<file path="src/rtl/shm_port_arbiter.sv">
// -----------------------------------------------------------------------------
// shm_port_arbiter
//
// Purpose:
//   Shares one port of a dual-port RAM between two requesters. Each requester
//   issues valid/ready read or write requests; a round-robin arbiter grants at
//   most one request per cycle. Read data comes back from the RAM one cycle
//   after the address edge. It is captured into a single response register and
//   returned to the requester that issued the read, through a backpressurable
//   valid/ready channel.
//
// Ports:
//   clk, rst_n            : clock, synchronous active-low reset
//   mX_req_valid/ready    : request handshake for requester X (0 or 1)
//   mX_req_we             : 1 = write, 0 = read
//   mX_req_addr/wdata     : word address and write data
//   mX_rsp_valid/ready    : read-response handshake for requester X
//   mX_rsp_rdata          : read data (both requesters see the same register)
//   ram_we/addr/wdata     : drive to the RAM port (all zero when nothing granted)
//   ram_rdata             : registered RAM read data, valid one cycle after addr
// -----------------------------------------------------------------------------
module shm_port_arbiter #(
    parameter int LOCAL_ADDR_WIDTH = 10,
    parameter int DATA_WIDTH       = 32
) (
    input  logic                        clk,
    input  logic                        rst_n,

    input  logic                        m0_req_valid,
    output logic                        m0_req_ready,
    input  logic                        m0_req_we,
    input  logic [LOCAL_ADDR_WIDTH-1:0] m0_req_addr,
    input  logic [DATA_WIDTH-1:0]       m0_req_wdata,
    output logic                        m0_rsp_valid,
    input  logic                        m0_rsp_ready,
    output logic [DATA_WIDTH-1:0]       m0_rsp_rdata,

    input  logic                        m1_req_valid,
    output logic                        m1_req_ready,
    input  logic                        m1_req_we,
    input  logic [LOCAL_ADDR_WIDTH-1:0] m1_req_addr,
    input  logic [DATA_WIDTH-1:0]       m1_req_wdata,
    output logic                        m1_rsp_valid,
    input  logic                        m1_rsp_ready,
    output logic [DATA_WIDTH-1:0]       m1_rsp_rdata,

    output logic                        ram_we,
    output logic [LOCAL_ADDR_WIDTH-1:0] ram_addr,
    output logic [DATA_WIDTH-1:0]       ram_wdata,
    input  logic [DATA_WIDTH-1:0]       ram_rdata
);

    // -------------------------------------------------------------------------
    // State
    // -------------------------------------------------------------------------
    logic                  rd_pend_q,   rd_pend_d;    // read address sampled last edge
    logic                  rd_owner_q,  rd_owner_d;   // requester of the pending read
    logic                  rsp_valid_q, rsp_valid_d;  // response register occupied
    logic                  rsp_owner_q, rsp_owner_d;  // requester the response belongs to
    logic [DATA_WIDTH-1:0] rsp_data_q,  rsp_data_d;   // buffered read data
    logic                  last_gnt_q,  last_gnt_d;   // round-robin pointer

    // -------------------------------------------------------------------------
    // Eligibility and grant
    // -------------------------------------------------------------------------
    logic rsp_fire;
    logic rd_ok;
    logic elig0;
    logic elig1;
    logic gnt0;
    logic gnt1;
    logic acc_rd;

    assign rsp_fire = rsp_valid_q && (rsp_owner_q ? m1_rsp_ready : m0_rsp_ready);

    // Only one read may be in flight or buffered at a time. A read may still be
    // accepted in the cycle the buffered response is consumed, since the new
    // data lands in the register two edges later.
    assign rd_ok = !rd_pend_q && (!rsp_valid_q || rsp_fire);

    assign elig0 = m0_req_valid && (m0_req_we || rd_ok);
    assign elig1 = m1_req_valid && (m1_req_we || rd_ok);

    always_comb begin
        gnt0 = 1'b0;
        gnt1 = 1'b0;
        // Grants are forced off while reset is held so nothing reaches the RAM.
        if (rst_n) begin
            if (elig0 && elig1) begin
                // Tie: the requester that did not win last time goes first.
                if (last_gnt_q) begin
                    gnt0 = 1'b1;
                end else begin
                    gnt1 = 1'b1;
                end
            end else begin
                gnt0 = elig0;
                gnt1 = elig1;
            end
        end
    end

    assign m0_req_ready = gnt0;
    assign m1_req_ready = gnt1;

    // Grant implies valid, so a grant is an accept.
    assign acc_rd = (gnt0 && !m0_req_we) || (gnt1 && !m1_req_we);

    // -------------------------------------------------------------------------
    // RAM drive: the granted request, or all zeros when idle
    // -------------------------------------------------------------------------
    always_comb begin
        ram_we    = 1'b0;
        ram_addr  = '0;
        ram_wdata = '0;
        if (gnt0) begin
            ram_we    = m0_req_we;
            ram_addr  = m0_req_addr;
            ram_wdata = m0_req_wdata;
        end else if (gnt1) begin
            ram_we    = m1_req_we;
            ram_addr  = m1_req_addr;
            ram_wdata = m1_req_wdata;
        end
    end

    // -------------------------------------------------------------------------
    // Next-state logic
    // -------------------------------------------------------------------------
    always_comb begin
        rd_pend_d   = acc_rd;
        rd_owner_d  = rd_owner_q;
        rsp_valid_d = rsp_valid_q;
        rsp_owner_d = rsp_owner_q;
        rsp_data_d  = rsp_data_q;
        last_gnt_d  = last_gnt_q;

        if (acc_rd) begin
            rd_owner_d = gnt1;
        end

        if (gnt0) begin
            last_gnt_d = 1'b0;
        end else if (gnt1) begin
            last_gnt_d = 1'b1;
        end

        if (rsp_fire) begin
            rsp_valid_d = 1'b0;
        end

        // ram_rdata holds the word addressed at the previous edge. Capturing it
        // here (the same edge a concurrent write lands) keeps it uncorrupted.
        if (rd_pend_q) begin
            rsp_valid_d = 1'b1;
            rsp_owner_d = rd_owner_q;
            rsp_data_d  = ram_rdata;
        end
    end

    // -------------------------------------------------------------------------
    // State registers
    // -------------------------------------------------------------------------
    always_ff @(posedge clk) begin
        if (!rst_n) begin
            rd_pend_q   <= 1'b0;
            rd_owner_q  <= 1'b0;
            rsp_valid_q <= 1'b0;
            rsp_owner_q <= 1'b0;
            rsp_data_q  <= '0;
            last_gnt_q  <= 1'b1;   // m0 wins the first tie after reset
        end else begin
            rd_pend_q   <= rd_pend_d;
            rd_owner_q  <= rd_owner_d;
            rsp_valid_q <= rsp_valid_d;
            rsp_owner_q <= rsp_owner_d;
            rsp_data_q  <= rsp_data_d;
            last_gnt_q  <= last_gnt_d;
        end
    end

    // -------------------------------------------------------------------------
    // Response outputs
    // -------------------------------------------------------------------------
    assign m0_rsp_valid = rsp_valid_q && !rsp_owner_q;
    assign m1_rsp_valid = rsp_valid_q &&  rsp_owner_q;
    assign m0_rsp_rdata = rsp_data_q;
    assign m1_rsp_rdata = rsp_data_q;

endmodule
</file>
<file path="config.mk">
export PLATFORM = asap7
export DESIGN_NAME = shm_port_arbiter
export DESIGN_NICKNAME = d
export VERILOG_FILES = /design/src/rtl/shm_port_arbiter.sv
export SDC_FILE = /design/constraint.sdc
export NUM_CORES = 1
export LEC_CHECK = 0
export BUFFER_PORTS_ARGS = -buffer_cell BUFx2_ASAP7_75t_R
export CORE_MARGIN = 1
export CORE_UTILIZATION = 43
export CORNER = TC
export DETAILED_ROUTE_END_ITERATION = 10
export PLACE_DENSITY = 0.93
export SLEW_MARGIN = 20
export SYNTH_ARGS = -nofsm -noshare
export SYNTH_HDL_FRONTEND = slang
export SYNTH_SLANG_ARGS = --single-unit
</file>
<file path="constraint.sdc">
# times in ps, capacitances in fF
create_clock -name clk -period 597 [get_ports clk]
set_input_delay 149.25 -clock clk [delete_from_list [all_inputs] [get_ports clk]]
set_output_delay 149.25 -clock clk [all_outputs]
set_load 3 [all_outputs]
</file>
==> impl_metrics.tcl, run 1 <==
set metrics [dict create \
    track_usage_pct 10.54 \
    rows 31 \
    grt_pass1_vias 3192 \
    hpwl_um 882.3 \
    place_congestion 0.5805 \
    vias 3309 \
    ys_top_cells_by_area "DFFHQNx1 33%, AO22x2 17%, OA211x2 13%, BUFx2 10%, OR2x2 8.3%" \
    hold_path_depth 2 \
    cellPowerDensity_nw_per_um2 5030 \
    p_seq_share_pct 36.7 \
    hold_viol 0 \
    worstSkewPairLatency_ps 52 \
    end_kind "primary output" \
    worstMarginPinSlew_ps 207.6 \
    holdBufCountCts 0 \
    drt_wl_total_mm 1.057 \
    cp-start-kind "register" \
    drv_cap 0 \
    synthTopCellsByCount "45 x BUFx2, 40 x INVx1, 39 x AO22x2" \
    syn_to_final_growth_pct 48.05 \
    rsz0062_at_grt "false" \
    hp-class "register to register" \
    clock-sinks 37 \
    required_ps 448 \
    drive_gt1_share_pct 77.22 \
    status "finished, final reports clean" \
    irDropWorstVdd_uv 1326 \
    root_buffer "BUFx2" \
    synth_area_sq_um 32.59 \
    ys_ff_latch 37 \
    yosysTopAreaCellShare_pct 33.11 \
    crit_fanout 45 \
    post_cts_resized 0 \
    drc_errors 0 \
    post-route-util_pct 66.71 \
    cts.path.max_buffers 2 \
    die_area_sq_um 114.6 \
    postCtsSetupBuffers 0 \
    fin_tns_setup_ps 0 \
    synth.distinct_cells 22 \
    vias_per_cell 6.327 \
    h-tree-depth 2 \
    min_period_over_period_pct 92.69 \
    netSwitchingFraction_pct 36.25 \
    yosysSeqAreaShare_pct 33.11 \
    wl_per_cell_um 2.021 \
    drtPass1Iterations 4 \
    crit_type "register to primary output" \
    max_freq_mhz 1807 \
    fin_crit_ps 553.4 \
    syn_nets 393 \
    slew_headroom_pct 35.13 \
    power_frac_comb_pct 47.6 \
    diodes 0 \
    drt_iter0_markers 61 \
    core_sq_um 72.32 \
    cts_buffers 5 \
    port-buffer-count 234 \
    gr-total-overflow 0 \
    layout.nets 584 \
    final_antenna_net_count 0 \
    dominantRegCellSynth "DFFHQNx1" \
    total_power_mw 0.2427 \
    synthArstFlopShare_pct 0 \
    die_h_um 10.71 \
    die_w_um 10.71 \
    pin_count 235 \
    arrival_ps 404 \
    grt_pass1_wl_mm 1.539 \
    yosysTopAreaCell "DFFHQNx1" \
    grt_max_degree 46 \
    finalMaxSlewViolations 0 \
    leakage_nw 46.06 \
    syn_inst 269 \
    start_util_pct 45.06 \
    ys_warn_count 1 \
    setup_viol 0 \
    cts_tree "done" \
    p_sw_mw 0.08797 \
    clock-skew-final_ps 4.978 \
    power_frac_clock_pct 15.7 \
    p_int_mw 0.1546 \
    syn_area_per_cell_sq_um 0.1211 \
    clk_pin_slew_ps 32 \
    nFillCells 386 \
    post-synth-top-count-cell "BUFx2" \
    reg2regPathDepth 5 \
]
## per-layer routing
metal	vias up	wire length, um	global-route usage, %
M7	-	0	0
M4	104	177	6.167
M5	0	83	5.139
M1	1274	-	-
M2	1621	333	19.63
M6	0	0	0
M3	310	462	20.81
## layout make-up
cell class                 count  area, sq um  area share (%)
clock buffer                   7       0.5540           1.148
inverter                      40        1.750           3.626
sequential                    37        10.79           22.36
tap                           62        1.808           3.747
clock inverter                 1      0.07290          0.1511
timing repair buffer         236        17.23           35.72
multi-input combinational    140        16.04           33.24
## worst paths after layout
| kind | from | to | slack [ps] |
|---|---|---|---|
| setup reg to reg | rd_pend_q | last_gnt_q | 274 |
| setup / recovery | rd_pend_q | ram_wdata[25] | 44 |
| hold reg to reg | rd_owner_q | rsp_owner_q | 75 |
| hold / removal | rd_owner_q | rsp_owner_q | 75 |
## state kept, by name, summed over array words and instances (netlist names)
signal / flops
last_gnt_q: 1
rd_pend_q: 1
rd_owner_q: 1
rsp_owner_q: 1
m0_rsp_rdata: 32
rsp_valid_q: 1
## placed cells by master (no fill, tap or decap), types with 2 or more instances in the layout
cell	Yosys	layout
OA211x2	35	35
AO21x1	5	5
DFFHQNx1	37	37
NAND2x1	3	3
AOI21x1	2	2
INVx1	40	40
AND3x1	6	6
NOR2x1	3	3
BUFx2	45	240
BUFx3	5	2
OR2x2	31	31
NOR2x2	2	2
AO22x2	39	39
OR3x1	2	2
AO22x1	4	4
AND2x2	3	3
## critical path, cell delays in order, from the launching register on
cell and delay, ps:
DFFHQNx1 106, NAND2x1 46, NOR2x1 17, AO21x1 32, NOR2x2 66, AO22x2 49
BUFx2 25
## kinds of logic (layout without fill, tap and decap cells)
kind of cell           after synthesis  in the layout  share of synthesized area [%]
AOI/OAI and AO/OA                   88             88                          34.68
buffers and inverters               92            284                          17.67
DFF                                 37             37                          33.11
and+or+nand+nor                     52             52                          14.54
## power groups by stage
stage               clock [mW]  combinational (mW)  sequential (mW)
floorplan                    0              0.0810           0.0908
global placement             0               0.115           0.0923
detailed placement           0               0.116           0.0925
CTS                     0.0383               0.116           0.0892
global route            0.0401               0.120           0.0896
finish                  0.0381               0.115           0.0892
## through the flow
step / std cells / setup WS [ps] / hold slack (ps) / area (sq um)
floorplan: 269 / 143.1 / 73.88 / 32.59
global placement: 515 / 59.79 / 75.81 / 47.62
detailed placement: 515 / 55.22 / 77.51 / 47.62
CTS: 523 / 48.57 / 75.73 / 48.25
global route: 523 / 27.80 / 76.86 / 48.25
finish: 523 / 43.63 / 75.08 / 48.25
Note: power is estimated with default switching activity, not from simulation.
==> run 2: changes to the inputs <==
--- a/config.mk
+++ b/config.mk
@@ -6,6 +6,7 @@
 export NUM_CORES = 1
 export LEC_CHECK = 0
 export BUFFER_PORTS_ARGS = -buffer_cell BUFx2_ASAP7_75t_R
+export CORE_ASPECT_RATIO = 1.5
 export CORE_MARGIN = 1
 export CORE_UTILIZATION = 43
 export CORNER = TC
@@ -15,3 +16,4 @@
 export SYNTH_ARGS = -nofsm -noshare
 export SYNTH_HDL_FRONTEND = slang
 export SYNTH_SLANG_ARGS = --single-unit
+export TNS_END_PERCENT = 10
==> run 2 against run 1 <==
  * Die area rose by 0.62%
  * Utilization shrank 1.0 points
  * Clock skew up 0.072 ps
  * Sequential share of layout area shrank 0.31 points
==> impl_metrics.tcl, run 2 (synthesized netlist as in run 1, its figures left out) <==
set metrics [dict create \
    post-place-ws_ps 89.76 \
    grt_pass1_vias 3301 \
    grt_pass1_wl_mm 1.541 \
    grt_max_degree 46 \
    status "finished, final reports clean" \
    rows 39 \
    crit_type "input port to primary output" \
    start_util_pct 43.75 \
    r2r_slack_ps 269 \
    drt-m2-wl_um 308 \
    vias 3335 \
    syn_to_final_growth_pct 50.11 \
    cts_tree "done" \
    max_freq_mhz 1959 \
    hold_path_depth 2 \
    worstSkewPairLatency_ps 52 \
    die_area_sq_um 115.3 \
    slowest_stage "AO22x2" \
    wl_per_cell_um 1.894 \
    cts_buffers 5 \
    cellPowerDensity_nw_per_um2 4924 \
    die_h_um 12.66 \
    final_cell_mix "240 x BUFx2, 40 x INVx1, 39 x AO22x2" \
    hold_path_end "rsp_owner_q" \
    worstMarginPinSlew_ps 205.3 \
    hpwl_um 866.4 \
    diodes 0 \
    drtPass1Iterations 3 \
    layout.nets 586 \
    r2r_end "m0_rsp_rdata[8]" \
    nFillCells 396 \
    clk_pin_slew_ps 35 \
    dr_wl_m3_um 451 \
    drv_cap 0 \
    port-buffer-count 234 \
    die_w_um 9.107 \
    fin_crit_ps 510.4 \
    total_power_mw 0.2409 \
    largest_reg_flops 32 \
    postCtsSetupBuffers 0 \
    cp-start-kind "input port" \
    wl_m4_um 173 \
    arrival_ps 361 \
    drive_gt1_share_pct 77.27 \
    register_area_sq_um 10.79 \
    crit_fanout 45 \
    place_congestion 0.5924 \
    hp-start "rd_owner_q" \
    worstPathCellList "BUFx2 -> AO21x1 -> AND3x1 -> AO21x1 -> NOR2x2 -> BUFx6f -> AO22x2 -> BUFx2" \
    core_sq_um 74.49 \
    holdBufCountCts 0 \
    drt_wl_total_mm 1.023 \
    r2r-start "rd_pend_q" \
    setup_ws_ps 86.60 \
    setup_viol 0 \
    post-route-util_pct 65.67 \
    top_layer "M5" \
    root_buffer "BUFx2" \
    end_kind "primary output" \
    required_ps 448 \
    hp-class "register to register" \
    vias_per_cell 6.176 \
    hold_viol 0 \
    layout_commonest_cell "BUFx2" \
    post_cts_resized 0 \
    drt_iter0_markers 60 \
    reg2regPathDepth 3 \
    gr-total-overflow 0 \
    track_usage_pct 10.39 \
    final_antenna_net_count 0 \
    slew_headroom_pct 35.84 \
    cp_slowest_stage_delay_ps 35 \
    finalMaxSlewViolations 0 \
    drc_errors 0 \
    rsz0062_at_grt "false" \
    clock-sinks 37 \
    pin_count 235 \
    h-tree-depth 2 \
    leakage_nw 46.51 \
    irDropWorstVdd_uv 1431 \
    min_period_over_period_pct 85.49 \
    clock-skew-final_ps 5.050 \
    cts.path.max_buffers 2 \
    multi_input_area_sq_um 16.04 \
    fin_tns_setup_ps 0 \
]
-- run 2: power by group --
part	total [mW]	switching (mW)	internal [mW]
Sequential	0.0884	0.00341	0.0850
Clock	0.0357	0.0244	0.0113
Combinational	0.117	0.0604	0.0564
Total	0.241	0.0881	0.153
-- run 2: how the worst max path moves through the flow --
stage,cells past startpoint,to,slack [ps],start
5_1_grt,8,ram_wdata[22],83,m0_req_we
3_5_place_dp,8,ram_addr[9],90,m0_rsp_ready
6_report,8,ram_wdata[24],87,m0_req_we
2_1_floorplan,6,ram_addr[1],143,m0_req_we
4_1_cts,8,ram_addr[9],90,m0_rsp_ready
3_3_place_gp,8,ram_wdata[25],95,m0_req_we
-- run 2: stage by stage --
stage	hold slack, ps	instance area [sq um]	cells
6_report	75.25	48.92	540
3_3_place_gp	75.96	48.38	533
2_1_floorplan	73.88	32.59	269
4_1_cts	75.37	48.92	540
5_1_grt	79.21	48.92	540
3_5_place_dp	76.14	48.38	533
-- run 2: cell type report --
cell class	count	area share [%]
well taps	78	4.650
inverters	40	3.577
flip-flops and latches	37	22.06
clock inverters	1	0.2086
repair buffers	238	35.83
multi-input cells	140	32.79
clock buffers	6	0.8942
-- run 2: metal layers --
layer | global-route usage, % | vias to the layer above
M1 | - | 1277
M2 | 20.37 | 1613
M3 | 19.78 | 320
M4 | 5.712 | 125
M5 | 5.520 | 0
M6 | 0 | 0
M7 | 0 | -
-- run 2: worst max-delay path, delay by kind of cell --
family | cells | cell delay [ps]
and+or+nand+nor | 2 | 32
AOI/OAI and AO/OA | 3 | 92
buffers and inverters | 3 | 79
==> run 3: changes to the inputs <==
==> constraint.sdc (replaced) <==
# times in ps, capacitances in fF
create_clock -name clk -period 597 [get_ports clk]
set_input_delay 149.25 -clock clk [delete_from_list [all_inputs] [get_ports clk]]
set_output_delay 149.25 -clock clk [all_outputs]
set_load 10 [all_outputs]
==> run 3 against run 2 <==
  * Die area did not move
  * Non-clock buffer count fell by 1
  * Total power rose by 28%
  * Critical path depth fell by 1
  * Critical endpoint unchanged
  * Largest cell class unchanged
  * Highest routed layer unchanged
==> impl_metrics.tcl, run 3 (synthesized netlist as in run 1, its figures left out) <==
set metrics [dict create \
    status "finished, final reports clean" \
    postCtsSetupBuffers 0 \
    gr-total-overflow 0 \
    worstSkewPairLatency_ps 52 \
    track_usage_pct 10.25 \
    place_congestion 0.6030 \
    cp_common_cell "BUFx2" \
    drtPass1Iterations 4 \
    start_util_pct 43.75 \
    cts_buffers 5 \
    register_area_sq_um 10.79 \
    crit_family "compound AO/OA/AOI/OAI gates" \
    fin_crit_ps 552.4 \
    h-tree-depth 2 \
    crit_type "input port to primary output" \
    fin_tns_setup_ps 0 \
    setup_viol 0 \
    drive_gt1_share_pct 77.22 \
    clock-skew-final_ps 5.122 \
    drv_cap 0 \
    cts.path.max_buffers 2 \
    rows 39 \
    core_sq_um 74.49 \
    post_cts_resized 0 \
    drt_wl_total_mm 1.016 \
    min_period_over_period_pct 92.53 \
    worstMarginPinSlew_ps 196.5 \
    cts_tree "done" \
    worstPathCellList "BUFx2 -> NAND2x2 -> OAI21x1 -> AO32x1 -> NOR2x2 -> AO22x2 -> BUFx2" \
    required_ps 448 \
    die_h_um 12.66 \
    diodes 0 \
    grt_pass1_wl_mm 1.508 \
    drc_errors 0 \
    wl_per_cell_um 1.885 \
    irDropWorstVdd_uv 1743 \
    clk_pin_slew_ps 35 \
    hp-class "register to register" \
    rsz0062_at_grt "false" \
    layout.nets 585 \
    multi_input_area_sq_um 16.04 \
    grt_pass1_vias 3185 \
    cellPowerDensity_nw_per_um2 6341 \
    final_cell_mix "240 x BUFx2, 40 x INVx1, 39 x AO22x2" \
    cp-start-kind "input port" \
    vias_per_cell 6.061 \
    leakage_nw 46.26 \
    cp_slowest_stage_delay_ps 66 \
    vias 3267 \
    critPathBufInv 2 \
    drt_iter0_markers 68 \
    die_area_sq_um 115.3 \
    final_antenna_net_count 0 \
    post-route-util_pct 65.47 \
    arrival_ps 403 \
    hold_viol 0 \
    largest_reg_flops 32 \
    grt_max_degree 46 \
    slowest_stage "NOR2x2" \
    slew_headroom_pct 38.59 \
    holdBufCountCts 0 \
    crit_fanout 45 \
    clock-sinks 37 \
    layout_commonest_cell "BUFx2" \
    pin_count 235 \
    hpwl_um 858.5 \
    port-buffer-count 234 \
    end_kind "primary output" \
    max_freq_mhz 1810 \
    syn_to_final_growth_pct 49.67 \
    die_w_um 9.107 \
    nFillCells 371 \
    finalMaxSlewViolations 0 \
    root_buffer "BUFx2" \
]
run 3: cell count changes in the layout (fill, tap and decap cells not counted):
cell	change
BUFx6f	-1
run 3: final timing paths:
path                endpoint  cells past startpoint  slack (ps)    startpoint
min              rsp_owner_q                      2          74    rd_owner_q
max            ram_wdata[24]                      7          45  m0_rsp_ready
min reg2reg      rsp_owner_q                      2          74    rd_owner_q
max reg2reg  m0_rsp_rdata[7]                      3         288     rd_pend_q
run 3: layout make-up:
cell class / count / share of cell area, %
Timing Repair Buffer: 237 / 35.64
Multi-Input combinational cell: 140 / 32.88
Sequential cell: 37 / 22.12
Tap cell: 78 / 4.664
Inverter: 40 / 3.587
Clock buffer: 6 / 0.8969
Clock inverter: 1 / 0.2093
run 3: layer usage:
metal / up-vias / GRT usage, % / wire length (um)
M5: 0 / 6.165 / 96
M4: 119 / 6.231 / 176
M2: 1544 / 19.70 / 313
M6: 0 / 0 / 0
M3: 329 / 18.88 / 430
M7: - / 0 / 0
M1: 1275 / - / -
run 3: per-stage QoR:
step	setup WS [ps]	hold slack [ps]	area [sq um]	std cells	power, mW
2_1_floorplan	114.7	73.88	32.59	269	0.2409
3_3_place_gp	53.56	75.91	48.23	532	0.2762
3_5_place_dp	48.78	75.78	48.23	532	0.2776
4_1_cts	48.55	75.02	48.77	539	0.3108
5_1_grt	34.35	76.52	48.77	539	0.3171
6_report	44.59	74.28	48.77	539	0.3093
run 3: worst register-to-register path, stage delays in order, from the launching register on:
cell and delay (ps):
DFFHQNx1 74, BUFx3 49, INVx1 113, OA211x2 61
run 3: report_power, final:
| group | leakage [nW] | internal, mW | total [mW] | switching (mW) |
|---|---|---|---|---|
| Combinational | 37.4 | 0.0568 | 0.186 | 0.129 |
| Sequential | 8.29 | 0.0850 | 0.0883 | 0.00329 |
| Clock | 0.537 | 0.0113 | 0.0354 | 0.0241 |
